## src/rtl/alu_issue_ctrl.sv

```systemverilog
// Three-state issue controller: IDLE accepts, ISSUE drives the ALU, WB retires; accept-to-done 2 cycles.
// Backpressure: instr_ready is high only in IDLE, so one instruction every 3 cycles; illegal opcodes pulse err.
module alu_issue_ctrl #(
  parameter int NREGS = 8
) (
  input  logic        clk,
  input  logic        rst,
  input  logic        instr_valid,
  input  logic [15:0] instr,
  output logic        instr_ready,
  output logic        alu_enable,
  output logic [4:0]  alu_opcode,
  output logic [15:0] alu_a,
  output logic [15:0] alu_b,
  input  logic [15:0] alu_out,
  input  logic        alu_carry,
  input  logic        alu_zero,
  input  logic        host_we,
  input  logic [2:0]  host_waddr,
  input  logic [15:0] host_wdata,
  input  logic [2:0]  dbg_addr,
  output logic [15:0] dbg_data,
  output logic        flag_c,
  output logic        flag_z,
  output logic        flag_s,
  output logic        done,
  output logic        err
);

  localparam logic [1:0] S_IDLE  = 2'd0;
  localparam logic [1:0] S_ISSUE = 2'd1;
  localparam logic [1:0] S_WB    = 2'd2;

  localparam logic [4:0] OP_ADD = 5'd0;
  localparam logic [4:0] OP_ADC = 5'd1;
  localparam logic [4:0] OP_SUB = 5'd2;
  localparam logic [4:0] OP_INC = 5'd3;
  localparam logic [4:0] OP_DEC = 5'd4;
  localparam logic [4:0] OP_AND = 5'd5;
  localparam logic [4:0] OP_OR  = 5'd6;
  localparam logic [4:0] OP_XOR = 5'd7;
  localparam logic [4:0] OP_NOT = 5'd8;
  localparam logic [4:0] OP_CMP = 5'd9;

  logic [1:0]  r_state;
  logic [13:0] r_instr;
  logic [15:0] r_regs [NREGS];
  logic        r_flag_c;
  logic        r_flag_z;
  logic        r_flag_s;
  logic        r_err;

  logic        w_accept;
  logic        w_legal;
  logic [4:0]  w_op;
  logic [2:0]  w_rd;
  logic [2:0]  w_rs1;
  logic [2:0]  w_rs2;
  logic        w_unary;
  logic        w_logic_op;
  logic        w_unused;

  assign w_unused = ^instr[1:0];

  assign w_op  = r_instr[13:9];
  assign w_rd  = r_instr[8:6];
  assign w_rs1 = r_instr[5:3];
  assign w_rs2 = r_instr[2:0];

  always_comb begin
    w_legal = 1'b0;
    case (instr[15:11])
      OP_ADD, OP_ADC, OP_SUB, OP_INC, OP_DEC,
      OP_AND, OP_OR, OP_XOR, OP_NOT, OP_CMP: w_legal = 1'b1;
      default: w_legal = 1'b0;
    endcase
  end

  assign w_unary    = (w_op == OP_INC) || (w_op == OP_DEC) || (w_op == OP_NOT);
  assign w_logic_op = (w_op == OP_AND) || (w_op == OP_OR) || (w_op == OP_XOR) || (w_op == OP_NOT);

  assign instr_ready = (r_state == S_IDLE);
  assign w_accept    = instr_valid && instr_ready;
  assign done        = (r_state == S_WB);
  assign err         = r_err;
  assign flag_c      = r_flag_c;
  assign flag_z      = r_flag_z;
  assign flag_s      = r_flag_s;
  assign dbg_data    = r_regs[dbg_addr];

  always_comb begin
    alu_enable = 1'b0;
    alu_opcode = 5'd0;
    alu_a      = 16'd0;
    alu_b      = 16'd0;
    if (r_state == S_ISSUE) begin
      alu_enable = 1'b1;
      alu_opcode = w_op;
      alu_a      = r_regs[w_rs1];
      alu_b      = w_unary ? 16'd0 : r_regs[w_rs2];
    end
  end

  always_ff @(posedge clk or posedge rst) begin
    if (rst) begin
      r_state <= S_IDLE;
      r_instr <= 14'd0;
      r_err   <= 1'b0;
    end else begin
      r_err <= w_accept && !w_legal;
      case (r_state)
        S_IDLE: begin
          if (w_accept && w_legal) begin
            r_state <= S_ISSUE;
            r_instr <= instr[15:2];
          end
        end
        S_ISSUE: r_state <= S_WB;
        S_WB:    r_state <= S_IDLE;
        default: r_state <= S_IDLE;
      endcase
    end
  end

  // Host write goes first so a same-edge writeback to the same register overrides it.
  always_ff @(posedge clk or posedge rst) begin
    if (rst) begin
      for (int i = 0; i < NREGS; i++) r_regs[i] <= 16'd0;
    end else begin
      if (host_we) r_regs[host_waddr] <= host_wdata;
      if ((r_state == S_WB) && (w_op != OP_CMP)) r_regs[w_rd] <= alu_out;
    end
  end

  always_ff @(posedge clk or posedge rst) begin
    if (rst) begin
      r_flag_c <= 1'b0;
      r_flag_z <= 1'b0;
      r_flag_s <= 1'b0;
    end else if (r_state == S_WB) begin
      r_flag_z <= alu_zero;
      r_flag_s <= alu_out[15];
      if (!w_logic_op) r_flag_c <= alu_carry;
    end
  end

endmodule

```

## config.mk

```make
export PLATFORM = asap7
export DESIGN_NAME = alu_issue_ctrl
export DESIGN_NICKNAME = d
export VERILOG_FILES = /design/src/rtl/alu_issue_ctrl.sv
export SDC_FILE = /design/constraint.sdc
export NUM_CORES = 1
export LEC_CHECK = 0
export BUFFER_PORTS_ARGS = -buffer_cell BUFx2_ASAP7_75t_R
export CAP_MARGIN = 10
export CORE_MARGIN = 3
export CORE_UTILIZATION = 55
export CORNER = TC
export DETAILED_ROUTE_END_ITERATION = 7
export PLACE_DENSITY = 0.8
export SYNTH_ARGS = -nofsm -noshare
export SYNTH_HDL_FRONTEND = slang
export SYNTH_SLANG_ARGS = --single-unit
export TNS_END_PERCENT = 50
```

## constraint.sdc

```tcl
# times in ps, capacitances in fF
create_clock -name clk -period 841 [get_ports clk]
set_input_delay 168.2 -clock clk [delete_from_list [all_inputs] [get_ports clk]]
set_output_delay 168.2 -clock clk [all_outputs]
set_load 0.5 [all_outputs]
```

; ---- Yosys cells after proc, flatten, opt, wreduce, memory -nomap -nowiden
; Memories as Yosys holds them, arrays and structs flattened.
; Index checks and enable logic that the tools add are counted.
[totals]
word_cells = 78
inputBits = 60
romBits = 16
ff_bits = 148
n_memories = 1
[mem_list]
columns = name, depth, width, read_ports, rd_clocked_by_memory_dff, wr, line_no
row1 = (no name shown), 16, 1, 1, 0, 0, 72  ; case (instr[15:11])
[op_classes]
bitwise = 6
n_lt_le_gt_ge = 7
n_eq_ne = 10
reduce_logical = 15
n_mux = 25
[op_table]
columns = op, count
row1 = $bwmux 128, 2
row2 = $mux 128, 2
row3 = $mux 16, 11
row4 = $bmux 16 s3, 3
row5 = $demux 16 s3, 2
row6 = $eq 5x3->1 const B, 4
row7 = $ge 4x4->1 const B, 5
row8 = $not 3->4, 5
row9 = $lt 4x1->1 const B, 2
row10 = $logic_and 1x1->1, 6
row11 = $eq 5x2->1 const B, 1
row12 = $eq 5x4->1 const B, 1
row13 = $logic_or 1x1->1, 5
row14 = $mux 5, 1
row15 = $ne 5x4->1 const B, 1
row16 = $pmux 2 s2, 1
row17 = $reduce_and 2->1, 2
row18 = $eq 2x1->1 const B, 1
row19 = $eq 2x2->1 const B, 1
row20 = $logic_not 2->1, 1
row21 = $mux 1, 2
row22 = $mux 2, 1
row23 = $ne 2x1->1 const B, 1
row24 = $logic_not 1->1, 1
row25 = $not 1->1, 1

; ---- Depth between registers and ports, before layout
[logic_depth]
ltp_word = 9
mapped_depth = 6

; ---- Least setup slack after synthesis
; No wires, ideal clock.
[synth_path]
kind = input to output
from = in dbg_addr[1]
to = out dbg_data[10]
stages = 6
required_ps = 672.8
arrival_time_ps = 324.3
setup_slack_ps = 348.5
path_buffers = 2
path_cell_list = BUFx2 BUFx2 NAND2x1 OA211x2 AO21x1 OA21x2
[synth_between]
elab_chain_cells = 4
[synth_rtl]
columns = item, line_no
row1 = "start, declared", 21  ; input logic [2:0] dbg_addr,
row2 = $not 3->4 (not written as such), 89  ; assign dbg_data = r_regs[dbg_addr];
row3 = $bmux 16 s3, 89
row4 = $mux 16 (not written as such) (2 in series), 89
row5 = "end, declared", 22  ; output logic [15:0] dbg_data,
; No other way between the ends. The select of a mux whose other input is x is not followed.

; ---- Worst setup path in the final report
[layout_path]
from = in dbg_addr[1]
to = out dbg_data[13]
; The elaborated chain is that of the path after synthesis.

==> metrics.csv <==
metric,value,unit
final hold vios,0,
Max-Cap Viols,0,
die span in x,24.5,µm
mean number of vias per cell,9.18,
core area,334,µm²
Die Ht,24.5,µm
port bufs,117,
htree depth,4,
Syn Inst Count,1576,
row count,67,
"reg-to-reg slack, setup",409,ps
clk buf depth,2,
Die ar.,601,µm²
Critical Path RT,673,ps
Slew HR,16.3,%
IO Pins,120,
Layout Cells excl Fill,1866,
critical path class,input port to primary output,
total congestion overflow,0,
Clock Skew,7.39,ps
setup_tns,0,ps
vias in the first global route,14500,
first-pass GRT wire length,8910,µm
"slowest stage cell, crit path",INVx1,
Antenna diodes,0,
Root Buffer,BUFx4,
CP startpoint kind,input port,
Max VDD drop,1.92,mV
PD cells,5290,nW/µm²
hold buffers post-CTS,0,
Clock Latency Late Sink,90,ps
post-route ant nets,0,
Yosys reg bits,148,
worst-path cell chain,BUFx2 -> INVx1 -> OA211x2 -> OR3x1 -> OA21x2 -> BUFx2,
DPL Wire Length,4240,µm
"leading cell type in the layout, fill and taps excluded",AO21x1,
YS warnings,1,
M2 usage,26.3,%
GRT Total Usage,12.2,%
shortest period the worst path allows,675,ps
Sink Count,148,
Synth Cell Area,188,µm²
max-slew violations,0,
Achievable Freq,1480,MHz
Worst EP arrival,506,ps
CTS buffer count,17,
M4 Usage GRT,6.91,%
WHS,73.3,ps
worst stage delay on the critical path,100,ps
worst-path maximum fanout,37,
CTS tree,done,
largest net degree at the start of global routing,116,
Inst Count DP,1834,
Starting Density,56.4,%
worst-margin pin slew,268,ps
Tcrit/Tclk final,80.2,%
area grow syn2layout,6.69,%
sequential cell area fraction in the yosys report,29.8,%
Top Usage Layer GRT,M2,
Resized Gates After CTS,0,
fraction of layout cells with a size suffix above 1,30.8,%
drt first pass iters,4,
Via Count,17100,
M3 usage,22.1,%
WL final,6320,µm
drt drc,0,
status,finished clean,
Final #Nets,1779,
Yosys cell types,35,
RSZ-0062 raised after global routing,false,
GPL Wtd Cong,0.602,
post-CTS setup buffers,0,
cell mode on critical path,BUFx2,
"Setup violations, final",0,
Syn Area/Cell,0.120,µm²
HP Class,flop to flop,
routed length per instance,3.38,µm
"CTS clk-pin slew, worst paths",19,ps
P_leak,145,nW
Iter 0 DRT Violations,684,
Worst setup EP type,primary output,
highest-count cells in the layout ignoring fill and taps,"190 x AO21x1, 172 x OA21x2, 148 x DFFASRHQNx1, 148 x TIEHIx1, 137 x NAND2x1",
==> critical path: cells and delay by family <==
| family | cells | cell delay, ps |
|---|---|---|
| buffers and inverters | 3 | 193 |
| AO/OA/AOI/OAI | 2 | 95 |
| AND/OR/NAND/NOR | 1 | 31 |
==> sequential cells by signal, summed over array words and instances, names as in the netlist <==
register / cells
r_state: 2
flag_c: 1
r_instr: 14
flag_z: 1
flag_s: 1
err: 1
r_regs: 128
==> path summary, 6_finish.rpt <==
check,from,to,cells past startpoint
setup / recovery,dbg_addr[1],dbg_data[13],6
hold / removal,r_regs[120],r_regs[120],2
setup reg to reg,r_instr[12],r_regs[67],5
hold reg to reg,r_regs[120],r_regs[120],2
max in group asynchronous,rst,r_instr[2],3
min in group asynchronous,rst,r_regs[35],2
==> synth_stat cells (all sizes together) <==
cell	n	area share, %
AND2	59	2.7
AND5	1	0.15
OR2	8	0.37
AO21	190	8.8
DFFASRHQN	148	30
AOI22	16	1.2
AO31	1	0.12
BUF	159	7.6
AOI21	47	2.9
NAND3	2	0.24
OAI21	22	1.4
OR4	6	0.33
OA211	101	6.3
OA21	172	9.3
TIEHI	1	0.023
NAND2	137	6.4
NOR2	73	3.6
AND4	85	4.6
INV	136	3.2
AO32	30	1.9
OR5	41	2.5
OR3	136	6.3
AND3	5	0.23
==> through the flow <==
step / worst slack (ps) / total power [mW] / utilization [%] / instance area (µm²)
2_1_floorplan: 272 / 0.780 / - / 195
3_3_place_gp: 184 / 0.847 / 58.4 / 195
3_5_place_dp: 184 / 0.855 / 58.4 / 195
4_1_cts: 184 / 1.05 / 60.2 / 201
5_1_grt: 165 / 1.09 / 60.2 / 201
6_report: 166 / 1.06 / 60.2 / 201
==> kinds of logic (layout without fill, tap and decap cells) <==
| logic type | Yosys count | after routing | synth area share (%) |
|---|---|---|---|
| AO/OA/AOI/OAI | 579 | 579 | 31.9 |
| buffers and inverters | 295 | 304 | 10.8 |
| other | 1 | 148 | 0.0232 |
| flip-flops | 148 | 148 | 29.8 |
| AND/OR/NAND/NOR | 553 | 553 | 27.5 |
==> report_power, final <==
part	leakage [nW]	switching, mW	total, mW	internal, mW
sequential	26.3	0.0922	0.373	0.281
clock	7.11	0.0997	0.198	0.0985
combinational	111	0.241	0.492	0.251
==> cell type report <==
type / instances / area (µm²)
fill: 1799 / 133
multi-input combinational: 1132 / 112
sequential: 148 / 56.1
timing repair buffer: 136 / 10.4
tie: 148 / 6.47
inverter: 136 / 6.17
tap: 134 / 3.91
clock buffer: 19 / 3.62
clock inverter: 13 / 2.45
==> layer usage <==
metal,vias up,wire (µm)
M2,8721,1680
M7,-,0
M3,2330,2730
M4,277,1500
M5,11,382
M6,0,19
M1,5788,-
Note: power is estimated with default switching activity, not from simulation.
